### src/rtl/cpu_pkg.sv
// Shared CPU definitions used by the fetch/decode datapath.
// Holds the word width, the nop encoding and the fetch-queue entry type.
package cpu_pkg;

    localparam int unsigned XLEN     = 32;
    localparam logic [31:0] NOP_INST = 32'h00000000;

    typedef struct packed {
        logic [XLEN-1:0] pc;
        logic [XLEN-1:0] inst;
    } fq_entry_t;

endpackage

### src/rtl/inst_fetch_queue.sv
// Instruction queue between fetch and decode.
// A small FIFO of {pc, inst} entries that decode drains. flush discards every entry.
module inst_fetch_queue
    import cpu_pkg::*;
#(
    parameter int unsigned DEPTH = 4,
    parameter int unsigned XLEN  = 32
) (
    input  logic                     clk,
    input  logic                     rst,
    input  logic                     flush,
    input  logic                     in_valid,
    output logic                     in_ready,
    input  logic [XLEN-1:0]          in_pc,
    input  logic [XLEN-1:0]          in_inst,
    output logic                     out_valid,
    input  logic                     out_ready,
    output logic [XLEN-1:0]          out_pc,
    output logic [XLEN-1:0]          out_inst,
    output logic [$clog2(DEPTH):0]   count
);

    localparam int unsigned PtrW = $clog2(DEPTH);
    localparam int unsigned CntW = PtrW + 1;

    fq_entry_t       mem [DEPTH];
    logic [PtrW-1:0] wr_ptr;
    logic [PtrW-1:0] rd_ptr;
    logic            push;
    logic            pop;

    // Full/empty depend only on count, so out_ready never reaches in_ready.
    assign in_ready  = (count != CntW'(DEPTH));
    assign out_valid = (count != '0);
    assign push      = in_valid & in_ready;
    assign pop       = out_valid & out_ready;

    always_ff @(posedge clk) begin
        if (push && !flush) begin
            mem[wr_ptr] <= '{pc: in_pc, inst: in_inst};
        end
    end

    always_ff @(posedge clk or posedge rst) begin
        if (rst) begin
            wr_ptr <= '0;
            rd_ptr <= '0;
            count  <= '0;
        end else if (flush) begin
            wr_ptr <= '0;
            rd_ptr <= '0;
            count  <= '0;
        end else begin
            if (push) wr_ptr <= wr_ptr + PtrW'(1);
            if (pop)  rd_ptr <= rd_ptr + PtrW'(1);
            unique case ({push, pop})
                2'b10:   count <= count + CntW'(1);
                2'b01:   count <= count - CntW'(1);
                default: count <= count;
            endcase
        end
    end

    always_comb begin
        out_pc   = '0;
        out_inst = NOP_INST;
        if (out_valid) begin
            out_pc   = mem[rd_ptr].pc;
            out_inst = mem[rd_ptr].inst;
        end
    end

    a_count_bound : assert property (@(posedge clk) disable iff (rst)
        count <= CntW'(DEPTH));

    a_head_stable : assert property (@(posedge clk) disable iff (rst)
        (out_valid && !out_ready && !flush)
            |=> (out_valid && $stable(out_pc) && $stable(out_inst)));

endmodule

### config.mk
export PLATFORM = asap7
export DESIGN_NAME = inst_fetch_queue
export DESIGN_NICKNAME = d
export VERILOG_FILES = /design/src/rtl/cpu_pkg.sv /design/src/rtl/inst_fetch_queue.sv
export SDC_FILE = /design/constraint.sdc
export NUM_CORES = 1
export LEC_CHECK = 0
export BUFFER_PORTS_ARGS = -buffer_cell BUFx4_ASAP7_75t_R
export CAP_MARGIN = 20
export CORE_MARGIN = 1.5
export CORE_UTILIZATION = 54
export CORNER = WC
export DETAILED_ROUTE_END_ITERATION = 10
export PLACE_DENSITY = 0.84
export SYNTH_ARGS = -nofsm -noshare
export SYNTH_HDL_FRONTEND = slang
export SYNTH_SLANG_ARGS = --single-unit
### constraint.sdc
# times in ps, capacitances in fF
create_clock -name clk -period 371 [get_ports clk]
set_clock_uncertainty 10 [all_clocks]
set_input_delay 0 -clock clk [delete_from_list [all_inputs] [get_ports clk]]
set_output_delay 0 -clock clk [all_outputs]
set_load 10 [all_outputs]
=== Word level (Yosys, flattened, before mapping) ===
Memories as Yosys holds them, arrays and structs flattened.
Index checks and enable logic that the tools add are counted.
Widths: inputs -> output; s select.

* Add/subtract/negate cells: 4
* $mul: 0
* Divide/modulo/power cells: 0
* $lt $le $gt $ge: 0
* Eq/ne operators: 3
* Shifts and indexed selects: 0
* Mux-type cells: 10
* Bitwise operators: 2
* Reductions and logical operators: 6

{| class="wikitable"
|+ Operators by type and width
! cell !! count
|-
| $mux 32 || 2
|-
| $mux 2 || 4
|-
| $pmux 3 s2 || 1
|-
| $reduce_bool 3->1 || 2
|-
| $add 2x1->2 const B || 2
|-
| $reduce_bool 2->1 || 2
|-
| $add 3x1->3 const B || 1
|-
| $mux 3 || 1
|-
| $ne 3x3->1 const B || 1
|-
| $sub 3x1->3 const B || 1
|-
| $and 1x1->1 || 2
|-
| $eq 2x1->1 const B || 1
|-
| $eq 2x2->1 const B || 1
|-
| $mux 1 || 2
|-
| $logic_and 1x1->1 || 1
|-
| $logic_not 1->1 || 1
|}

* Register bits: 7
* Bits in latches: 0
* RAM bits: 256
* Memory bits (read-only): 0
* Output and inout port bits: 69
* Memories: 1

{| class="wikitable"
|+ Memory list
! memory !! depth !! width !! read ports !! clocked after Yosys merged registers in !! wr ports !! RTL line !! text
|-
| mem || 4 || 64 || 1 || 0 || 1 || inst_fetch_queue.sv:26 || <nowiki>fq_entry_t mem [DEPTH];</nowiki>
|}

=== Logic depth before layout (Yosys ltp) ===
Gate-level depths: netlist of the first run.

* Depth in word-level cells: 5
* Depth in mapped cells: 8
* Mapped depth without buffers: 4

=== Worst setup path before layout of the first run ===
No wires, ideal clock.

* Path kind: register to output
* From: register count[2]
* To: output port out_pc[22]
* Data arrival time: 371.6 ps
* Data required time: 361.0 ps
* Slack: -10.6 ps
* Stages on the path, launching flop included: 6
* Path through: DFFASRHQNx1 BUFx2 NAND3x1 BUFx3 BUFx3 OA21x2

* Longest elaborated chain between the ends: 2

{| class="wikitable"
|+ RTL lines
! element !! RTL line !! text
|-
| from (decl) || inst_fetch_queue.sv:20 || <nowiki>output logic [$clog2(DEPTH):0] count</nowiki>
|-
| from (signal assigned) || inst_fetch_queue.sv:57 || <nowiki>2'b10: count <= count + CntW'(1);</nowiki>
|-
| from (signal assigned) || inst_fetch_queue.sv:58 || <nowiki>2'b01: count <= count - CntW'(1);</nowiki>
|-
| from (signal assigned) || inst_fetch_queue.sv:59 || <nowiki>default: count <= count;</nowiki>
|-
| $reduce_bool 3->1 || inst_fetch_queue.sv:34 || <nowiki>assign out_valid = (count != '0);</nowiki>
|-
| net out_valid || inst_fetch_queue.sv:16 || <nowiki>output logic out_valid,</nowiki>
|-
| $mux 32 || inst_fetch_queue.sv:67 || <nowiki>if (out_valid) begin</nowiki>
|-
| to (decl) || inst_fetch_queue.sv:18 || <nowiki>output logic [XLEN-1:0] out_pc,</nowiki>
|}

The timed path passes the listed nets, and every way through them passes these cells.

=== Worst setup path after layout of the first run ===
* From: register rd_ptr[1]
* To: output port out_inst[14]

* Longest elaborated chain between the ends: 2

{| class="wikitable"
|+ RTL lines
! element !! RTL line !! text
|-
| from (decl) || inst_fetch_queue.sv:28 || <nowiki>logic [PtrW-1:0] rd_ptr;</nowiki>
|-
| from (signal assigned) || inst_fetch_queue.sv:55 || <nowiki>if (pop) rd_ptr <= rd_ptr + PtrW'(1);</nowiki>
|-
| $mem_v2 4x64 || -- ||
|-
| $mux 32 || inst_fetch_queue.sv:67 ||
|-
| to (decl) || inst_fetch_queue.sv:19 || <nowiki>output logic [XLEN-1:0] out_inst,</nowiki>
|}

Every way passes these cells.

==> results of run 1 <==
-- layout make-up --
class	instances	share of cell area
clock buffers	55	0.0301
clock inverters	1	0.000275
inverters	137	0.0239
multi-input cells	871	0.341
flip-flops and latches	263	0.292
well taps	134	0.0148
tie cells	7	0.00116
repair buffers	668	0.296
repair inverters	2	0.000881
-- flip-flops by register name, summed over array words and instances (netlist names) --
signal,cells
mem,256
wr_ptr,2
rd_ptr,2
count,3
-- repair_timing --
item | in CTS | in global routing
pin swaps | 26 | 96
endpoints found under the setup margin | 265 | 332
resized for setup | 426 | 176
setup buffers | 56 | 19
hold buffers | 339 | 0
endpoints found under the hold margin | 270 | 0
cloned | 55 | 20
-- per-layer routing --
layer	vias to the layer above	global-route usage	wire, um
M5	4	0.0271	189
M7	-	0	0
M1	5904	-	-
M3	1636	0.310	3020
M2	8824	0.319	1810
M6	0	0	2
M4	202	0.0318	889
-- worst max-delay path: stages (launching register included) --
cell and delay (ps):
DFFASRHQNx1 121, BUFx6f 56, OA211x2 88, OA21x2 44, BUFx6f 37
-- path summary, 6_finish.rpt --
path                           endpoint  cells after the start
max                        out_inst[14]                      4
max reg2reg                  mem[0][20]                     10
min reg2reg                   mem[2][1]                      2
min in group asynchronous      count[2]                      8
max in group asynchronous     rd_ptr[1]                      8
min                           wr_ptr[1]                      8
-- cells by family (layout without fill, tap and decap cells) --
logic type	Yosys count	count (layout)
and+or+nand+nor	278	280
DFF	263	263
other	1	7
AOI/OAI and AO/OA	588	588
buffers and inverters	264	863
xor gates and xnor gates	3	3
-- per-stage QoR --
| step | setup slack, ps | cell area (sq um) | TNS (ps) |
|---|---|---|---|
| 4_1_cts | -152 | 255 | -28773 |
| 5_1_grt | -179 | 265 | -37930 |
| 3_5_place_dp | -31.7 | 196 | -2990 |
| 2_1_floorplan | 0.266 | 183 | 0 |
| 3_3_place_gp | -27.4 | 196 | -2382 |
| 6_report | -166 | 265 | -34363 |
-- cell usage after synthesis --
cell	instances	area, sq um
NOR2x1	64	5.60
BUFx3	21	1.84
NOR2x2	1	0.146
OAI21x1	1	0.117
OR2x2	2	0.175
AOI21x1	67	7.81
OA211x2	131	15.3
DFFASRHQNx1	7	2.65
BUFx4f	5	0.583
AND2x4	1	0.146
OR3x1	68	5.95
DFFHQNx1	256	74.6
BUFx6f	34	4.96
OA21x2	195	19.9
NAND2x2	2	0.292
BUFx12f	6	1.57
AO21x1	151	13.2
AO21x2	42	4.29
AND2x2	3	0.262
TIEHIx1	1	0.0437
NAND2x1	130	11.4
INVx1	137	5.99
AOI22x1	1	0.146
NAND3x1	1	0.160
XNOR2x2	3	0.481
NOR3x1	2	0.321
BUFx2	61	4.45
AND3x1	4	0.350
-- placed cells by master (no fill, tap or decap), drive strengths merged --
| cell | netlist | routed |
|---|---|---|
| OA21 | 195 | 195 |
| AND3 | 4 | 4 |
| BUF | 127 | 723 |
| NOR2 | 65 | 66 |
| NAND2 | 132 | 132 |
| TIEHI | 1 | 7 |
| AND2 | 4 | 5 |
| OA211 | 131 | 131 |
| OAI21 | 1 | 1 |
| INV | 137 | 140 |
| AO21 | 193 | 193 |
| NOR3 | 2 | 2 |
| OR3 | 68 | 68 |
| AOI21 | 67 | 67 |
| NAND3 | 1 | 1 |
| DFFASRHQN | 7 | 7 |
| XNOR2 | 3 | 3 |
| AOI22 | 1 | 1 |
| DFFHQN | 256 | 256 |
| OR2 | 2 | 2 |
-- report_power, final --
group	internal, W	switching, W	leakage, nW
logic	0.000549	0.000422	3150
registers	0.00106	0.000142	825
clock network	0.000308	0.000240	145
==> flow_metrics.tcl, run 1 <==
set metrics [dict create \
    max_slew_margin 0.442 \
    rsz0062_at_grt "yes" \
    multiInputGateArea_sq_um 90.2 \
    seq_area_sq_um 77.3 \
    tightest_slew_ps 179 \
    fp.dieH_um 21.4 \
    r2r_start "count[2]" \
    worst_slack_ps -166 \
    hold_class "input port to register" \
    fin_crit_sh 1.45 \
    synth_area_sq_um 183 \
    via_per_inst 7.75 \
    arrival_ps 527 \
    cts-root-buf "BUFx4" \
    cts_tree "done" \
    clock-sinks 263 \
    synth_compound_gate_area_share 0.332 \
    fin_nets 2050 \
    overflow 0 \
    setup_viol 331 \
    drv_cap 0 \
    clk_pin_slew_ps 27 \
    min_period_ps 537 \
    min_from "flush" \
    yosys.area_share.simple 0.136 \
    track_usage 0.143 \
    drive_gt1_frac 0.588 \
    grt_max_degree 42 \
    crit_start "rd_ptr[1]" \
    syn_inst 1397 \
    powerDensity_nw_per_um2 10300 \
    die-width_um 21.4 \
    grt_pass1_vias 14900 \
    worst_setup_path_start_kind "register" \
    drt_iter0_drc 366 \
    nFillCells 1212 \
    postLayoutCoreUtil 0.797 \
    drt_drc_violations_left 0 \
    diodes 0 \
    slew_viol_final 0 \
    violations "negative setup slack" \
    ys_types 28 \
    path_max_fanout 41 \
    antenna_left 0 \
    max_freq_ghz 1.86 \
    grt_pass1_wl_um 8320 \
    p_leak_nw 4120 \
    hold_ws_ps 12.5 \
    synth_seq_cells 263 \
    dieArea_sq_um 458 \
    synth_comb_area_leader "compound AO/OA/AOI/OAI gates" \
    yosys_warnings 1 \
    peakVddDrop_mv 3.13 \
    coreArea_sq_um 332 \
    start_util 0.550 \
    wl_per_cell_um 2.77 \
    yosysSeqAreaShare 0.423 \
    status "complete, but fails checks" \
    first_pass_iters 4 \
    synth_xor_area_frac 0.00263 \
    cts_made_buffers 31 \
    rows 67 \
    clk_path_buf_depth 3 \
    vias 16600 \
    hold_violations 0 \
    wl_um 5910 \
    syn_area_per_cell_sq_um 0.131 \
    cp_data_required_time_ps 361 \
    p_total_w 0.00272 \
    rrSetupSlack_ps -114 \
    pin_count 138 \
    synth_fa_ha_area_frac 0 \
    h-tree-depth 1 \
    gp_congestion 0.558 \
    hpwl_um 2620 \
    dp_cells 1614 \
    insertion_delay_ps 152 \
    crit_type "register to output pin" \
    port-buffer-count 137 \
    areaGrowthSynthToFinish_pct 44.9 \
    fin_cells 2138 \
    setup.worst_path.end_class "output pin" \
]
(Power assumes the default switching activity.)
==> inputs of run 2 (changes only) <==
--- a/config.mk
+++ b/config.mk
@@ -5,13 +5,14 @@
 export SDC_FILE = /design/constraint.sdc
 export NUM_CORES = 1
 export LEC_CHECK = 0
+export ABC_AREA = 1
 export BUFFER_PORTS_ARGS = -buffer_cell BUFx4_ASAP7_75t_R
 export CAP_MARGIN = 20
 export CORE_MARGIN = 1.5
-export CORE_UTILIZATION = 54
+export CORE_UTILIZATION = 40
 export CORNER = WC
 export DETAILED_ROUTE_END_ITERATION = 10
-export PLACE_DENSITY = 0.84
+export PLACE_DENSITY = 0.68
 export SYNTH_ARGS = -nofsm -noshare
 export SYNTH_HDL_FRONTEND = slang
 export SYNTH_SLANG_ARGS = --single-unit
==> run 2 against run 1 <==
The run still ends with negative setup slack unresolved. Via count down 16%. Sequential power about the same. Worst setup slack better by 25 ps. Flip-flop and latch count unchanged. Clock power up 0.7%. Total power up 14%. Fmax up 4.9%. First-iteration DRC count down 47%. Combinational power up 41%. Critical path depth up 2.
==> flow_metrics.tcl, run 2 <==
set metrics [dict create \
    port-buffer-count 137 \
    p_clk_frac 0.178 \
    top_regs "mem: 256 flops, count: 3 flops" \
    yosysSeqAreaShare 0.448 \
    synth_seq_cells 263 \
    pwr-share-seq 0.378 \
    cp_data_required_time_ps 361 \
    postLayoutCoreUtil 0.624 \
    rows 76 \
    hpwl_um 2500 \
    dieArea_sq_um 565 \
    post_dp_cell_area_sq_um 197 \
    wl_per_cell_um 2.25 \
    setup.worst_path.end_class "output pin" \
    wl_um 4540 \
    final_cell_mix "343 x BUFx2, 321 x AO21x1, 256 x DFFHQNx1" \
    fin_crit_sh 1.38 \
    place_ws_ps -26.8 \
    crit_type "register to output pin" \
    grt_pass1_vias 12800 \
    max_slew_margin 0.691 \
    clock-sinks 263 \
    path_cells "BUFx6f > BUFx12f > AO21x1 > AO21x1 > AOI21x1 > BUFx6f" \
    antenna_left 0 \
    peakVddDrop_mv 4.87 \
    cts_made_buffers 36 \
    syn_inst 1258 \
    track_usage 0.0889 \
    dr_wl_m4_um 387 \
    slew_viol_final 0 \
    insertion_delay_ps 138 \
    top_register "mem" \
    rsz0062_at_grt "yes" \
    drv_cap 0 \
    ys_types 24 \
    synth_area_sq_um 172 \
    ys.flop_type "DFFHQNx1" \
    wl_m3_um 2260 \
    drive_gt1_frac 0.626 \
    coreArea_sq_um 426 \
    via_per_inst 6.90 \
    areaGrowthSynthToFinish_pct 54.1 \
    tightest_slew_ps 98.7 \
    drt_iter0_drc 193 \
    yosysTopAreaCellShare 0.433 \
    h-tree-depth 2 \
    combPwrFrac 0.443 \
    hold_violations 0 \
    p_int_w 0.00204 \
    wl_m2_um 1750 \
    max_stage_delay_ps 118 \
    largest_reg_flops 256 \
    yosys_warnings 1 \
    violations "negative setup slack" \
    die-width_um 23.8 \
    regToRegEndpoint "mem[3][22]" \
    netSwitchingPower_w 0.00106 \
    worst_setup_path_start_kind "register" \
    cts_tree "done" \
    synth.area.top_cells "DFFHQNx1 43%, AO21x1 16%, OA21x2 11%, NAND2x1 10%, AOI21x1 4.5%" \
    hold_class "input port to register" \
    max_freq_ghz 1.95 \
    clk_pin_slew_ps 21 \
    netSwitchingFraction 0.341 \
    powerDensity_nw_per_um2 11700 \
    arrival_ps 502 \
    crit_family "buffers and inverters" \
    min_period_ps 512 \
    rrSetupSlack_ps -89 \
    synth_area_leader_cell "DFFHQNx1" \
    grt_pass1_wl_um 6560 \
    p_total_w 0.00310 \
    async_flop_share 0.0266 \
    diodes 0 \
    drt_drc_violations_left 0 \
    clk_path_buf_depth 3 \
    start_util 0.405 \
    vias 13900 \
    fp.dieH_um 23.8 \
    first_pass_iters 4 \
    pin_count 138 \
    min_from "in_inst[10]" \
    overflow 0 \
    yosys-top-cells-count "321 x AO21x1, 256 x DFFHQNx1, 200 x NAND2x1" \
    worst_slack_ps -141 \
    grt_max_degree 60 \
    syn_area_per_cell_sq_um 0.137 \
    r2r_start "count[1]" \
    gp_congestion 0.551 \
    cts-root-buf "BUFx4" \
    p_leak_nw 4030 \
    hold_depth 6 \
    final_common_cell "BUFx2" \
    path_max_fanout 8 \
    fin_nets 1915 \
    setup_viol 328 \
    fin_area_sq_um 266 \
    crit_slowest_cell "DFFASRHQNx1" \
    yosysMostFrequentCell "AO21x1" \
    status "complete, but fails checks" \
    hold_path_end "mem[0][10]" \
    reg2reg_depth 10 \
    crit_buf_inv 3 \
]
==> run 2: worst register-to-register path, stage by stage, from the launching register on <==
cell and delay (ps):
DFFASRHQNx1 106, NAND2x2 33, BUFx3 32, OAI21x1 22, NOR2x2 27, BUFx6f 32
NAND2x2 33, BUFx12f 46, BUFx12f 45, NAND2x2 16, OA21x2 34
==> run 2: stage by stage <==
stage	TNS [ps]	cells	hold WS [ps]
after detailed placement	-4680	1573	25.4
final	-27665	2020	10.3
after floorplan	-15359	1264	-18.0
after CTS	-24153	1959	0.00716
after global placement	-3903	1573	24.2
after global routing	-33499	2020	-0.322
==> run 2: layout make-up <==
type / instances / area (sq um)
clock inverters: 1 / 0.117
well taps: 152 / 4.43
inverters: 13 / 0.846
fillers: 1806 / 160
clock buffers: 59 / 8.24
multi-input cells: 877 / 96.9
tie cells: 7 / 0.306
repair inverters: 1 / 0.117
flip-flops and latches: 263 / 77.3
repair buffers: 647 / 77.3
==> run 2: what timing repair did <==
item / CTS / global route
hold buffers: 291 / 25
endpoints found under the setup margin: 323 / 330
cloned: 23 / 24
gates resized for setup: 352 / 299
hold endpoints to repair: 270 / 38
pin swaps: 30 / 37
setup buffers: 13 / 16
==> run 2: kinds of logic after synthesis <==
group,Yosys count,synth area share
AOI/OAI and AO/OA,586,0.326
buffers and inverters,117,0.0754
and+or+nand+nor,291,0.150
DFF,263,0.448
other,1,0.000254
==> run 2: metal layers <==
| layer | GRT usage | vias to the layer above | part of all wire |
|---|---|---|---|
| M7 | 0 | - | 0 |
| M5 | 0.0209 | 0 | 0.032 |
| M4 | 0.0220 | 137 | 0.085 |
| M3 | 0.181 | 739 | 0.50 |
| M2 | 0.208 | 7628 | 0.39 |
| M1 | - | 5443 | - |
| M6 | 0 | 0 | 0 |
==> run 2: worst max-delay path by stage <==
stage | from | to | slack (ps) | cells past startpoint
2_1_floorplan | count[0] | mem[2][10] | -58 | 8
3_5_place_dp | count[1] | mem[0][14] | -27 | 8
6_report | rd_ptr[1] | out_pc[31] | -141 | 6
3_3_place_gp | count[0] | mem[0][14] | -23 | 8
5_1_grt | rd_ptr[1] | out_pc[31] | -163 | 7
4_1_cts | rd_ptr[1] | out_pc[5] | -142 | 7
==> run 2: power by group through the flow <==
| stage | clock [W] | sequential (W) | combinational, W |
|---|---|---|---|
| final | 0.000553 | 0.00117 | 0.00137 |
| after floorplan | 0 | 0.00113 | 0.000875 |
| after detailed placement | 0 | 0.00114 | 0.00110 |
| after global routing | 0.000582 | 0.00118 | 0.00142 |
| after global placement | 0 | 0.00114 | 0.00109 |
| after CTS | 0.000556 | 0.00114 | 0.00128 |
==> inputs of run 3 (changes only) <==
--- a/config.mk
+++ b/config.mk
@@ -12,7 +12,7 @@
 export CORE_UTILIZATION = 40
 export CORNER = WC
 export DETAILED_ROUTE_END_ITERATION = 10
-export PLACE_DENSITY = 0.68
+export PLACE_DENSITY = 0.66
 export SYNTH_ARGS = -nofsm -noshare
 export SYNTH_HDL_FRONTEND = slang
 export SYNTH_SLANG_ARGS = --single-unit
==> constraint.sdc (replaced) <==
# times in ps, capacitances in fF
create_clock -name clk -period 509 [get_ports clk]
set_clock_uncertainty 10 [all_clocks]
set_input_delay 25.45 -clock clk [delete_from_list [all_inputs] [get_ports clk]]
set_output_delay 25.45 -clock clk [all_outputs]
set_load 10 [all_outputs]
==> run 3 against run 2 <==
The run still ends with negative setup slack unresolved. Sequential power fell by 31%. Sequential share of layout area rose by 5.7 points. Worst setup slack improved by 120 ps. First-iteration DRC count rose by 3.6%. Combinational power fell by 36%. Clock-buffer cell count did not move. Die area did not move. Critical path type unchanged.
==> flow_metrics.tcl, run 3 (synthesis results as in run 2) <==
set metrics [dict create \
    drv_cap 0 \
    routed.top_layer "M5" \
    h-tree-depth 2 \
    grt_pass1_vias 12100 \
    setup_viol 62 \
    largest_reg_flops 256 \
    wl_m2_um 1630 \
    dp_cells 1485 \
    dr_wl_m4_um 333 \
    hpwl_um 2210 \
    cp_data_required_time_ps 474 \
    fin_crit_sh 1.03 \
    worst_slack_ps -16.8 \
    nFillCells 2096 \
    fp.dieH_um 23.8 \
    insertion_delay_ps 139 \
    port-buffer-count 137 \
    via_per_inst 6.90 \
    first_pass_iters 3 \
    p_leak_nw 2920 \
    final_common_cell "BUFx2" \
    min_period_ps 526 \
    cts-root-buf "BUFx4" \
    slew_viol_final 0 \
    cts_made_buffers 35 \
    clock-sinks 263 \
    wl_m3_um 1870 \
    final.setup.tns_ps -475 \
    gp_congestion 0.535 \
    path_max_fanout 32 \
    fin_cells 1890 \
    clk_path_buf_depth 3 \
    place_ws_ps 42.7 \
    violations "negative setup slack" \
    track_usage 0.0836 \
    diodes 0 \
    rsz0062_at_grt "yes" \
    wl_per_cell_um 2.12 \
    areaGrowthSynthToFinish_pct 28.7 \
    cts_tree "done" \
    pin_count 138 \
    clk_pin_slew_ps 22 \
    fin_nets 1783 \
    worst_setup_path_start_kind "register" \
    coreArea_sq_um 426 \
    max_freq_ghz 1.90 \
    die-width_um 23.8 \
    postLayoutCoreUtil 0.522 \
    status "complete, but fails checks" \
    drive_gt1_frac 0.450 \
    rows 76 \
    final_cell_mix "349 x BUFx2, 321 x AO21x1, 256 x DFFHQNx1" \
    overflow 0 \
    setup.worst_path.end_class "output pin" \
    top_register "mem" \
    multiInputGateArea_sq_um 82.1 \
    seq_area_sq_um 77.3 \
    top_regs "mem: 256 flops, count: 3 flops" \
    arrival_ps 490 \
    grt_pass1_wl_um 6170 \
    hold_class "input port to register" \
    antenna_left 0 \
    hold_violations 0 \
    vias 13000 \
    powerDensity_nw_per_um2 9490 \
    hold_ws_ps 7.64 \
    start_util 0.405 \
    peakVddDrop_mv 3.40 \
    drt_drc_violations_left 0 \
    tightest_slew_ps 189 \
    max_slew_margin 0.409 \
    crit_type "register to output pin" \
    grt_max_degree 53 \
    drt_iter0_drc 200 \
    wl_um 4000 \
    dieArea_sq_um 565 \
]
-- run 3: changes by cell type in the layout (fill, tap and decap cells not counted), moves of 4 or more --
cell     previous run  this run
BUFx12f            96         5
BUFx2             343       349
BUFx3              17         6
BUFx4f             23         9
BUFx5               0         6
BUFx6f            115        79
INVx1               6        10
NAND2x1            11       200
NAND2x2           193         4
NOR2x1              8        72
NOR2x2             66         2
-- run 3: area by class of cell --
class / instances / share of cell area
Multi-Input combinational cell: 877 / 0.370
Sequential cell: 263 / 0.348
Timing Repair Buffer: 515 / 0.217
Clock buffer: 59 / 0.0387
Tap cell: 152 / 0.0200
Inverter: 13 / 0.00355
Tie cell: 7 / 0.00138
Timing Repair inverter: 2 / 0.000723
Clock inverter: 2 / 0.000657
-- run 3: final timing paths --
kind	from	to	slack, ps	cells past startpoint
max	rd_ptr[0]	out_inst[2]	-17	6
max reg2reg	count[1]	mem[3][40]	20	7
min	in_valid	wr_ptr[1]	8	7
min reg2reg	mem[2][51]	mem[2][51]	86	2
min in group asynchronous	rst	count[0]	28	7
max in group asynchronous	rst	count[2]	434	7
-- run 3: metal layers --
metal / track usage / up-vias
M6: 0 / 0
M7: 0 / -
M3: 0.164 / 634
M5: 0.0212 / 0
M2: 0.202 / 7086
M4: 0.0205 / 132
M1: - / 5181
-- run 3: report_power, final --
part	total [W]	switching, W	internal (W)
Combinational	0.000882	0.000440	0.000440
Clock	0.000415	0.000172	0.000243
Sequential	0.000809	0.0000890	0.000719
-- run 3: worst max-delay path, stage by stage, from the launching register on --
cell         delay, ps
DFFASRHQNx1         94
BUFx6f              49
BUFx16f             44
AO21x1              38
AO21x1              37
AOI21x1             32
BUFx6f              45
-- run 3: through the flow --
step	area, sq um	total power, W
finish	222	0.00211
global route	222	0.00217
CTS	218	0.00211
detailed placement	183	0.00158
global placement	183	0.00157
floorplan	173	0.00143
-- run 3: what timing repair did --
item | 4_1_cts | 5_1_grt
hold buffers | 277 | 48
pin swaps | 38 | 8
hold endpoints to repair | 270 | 135
setup endpoints to repair | 65 | 65
setup buffers | 11 | 1
gates resized for setup | 178 | 1
cloned | 7 | 0
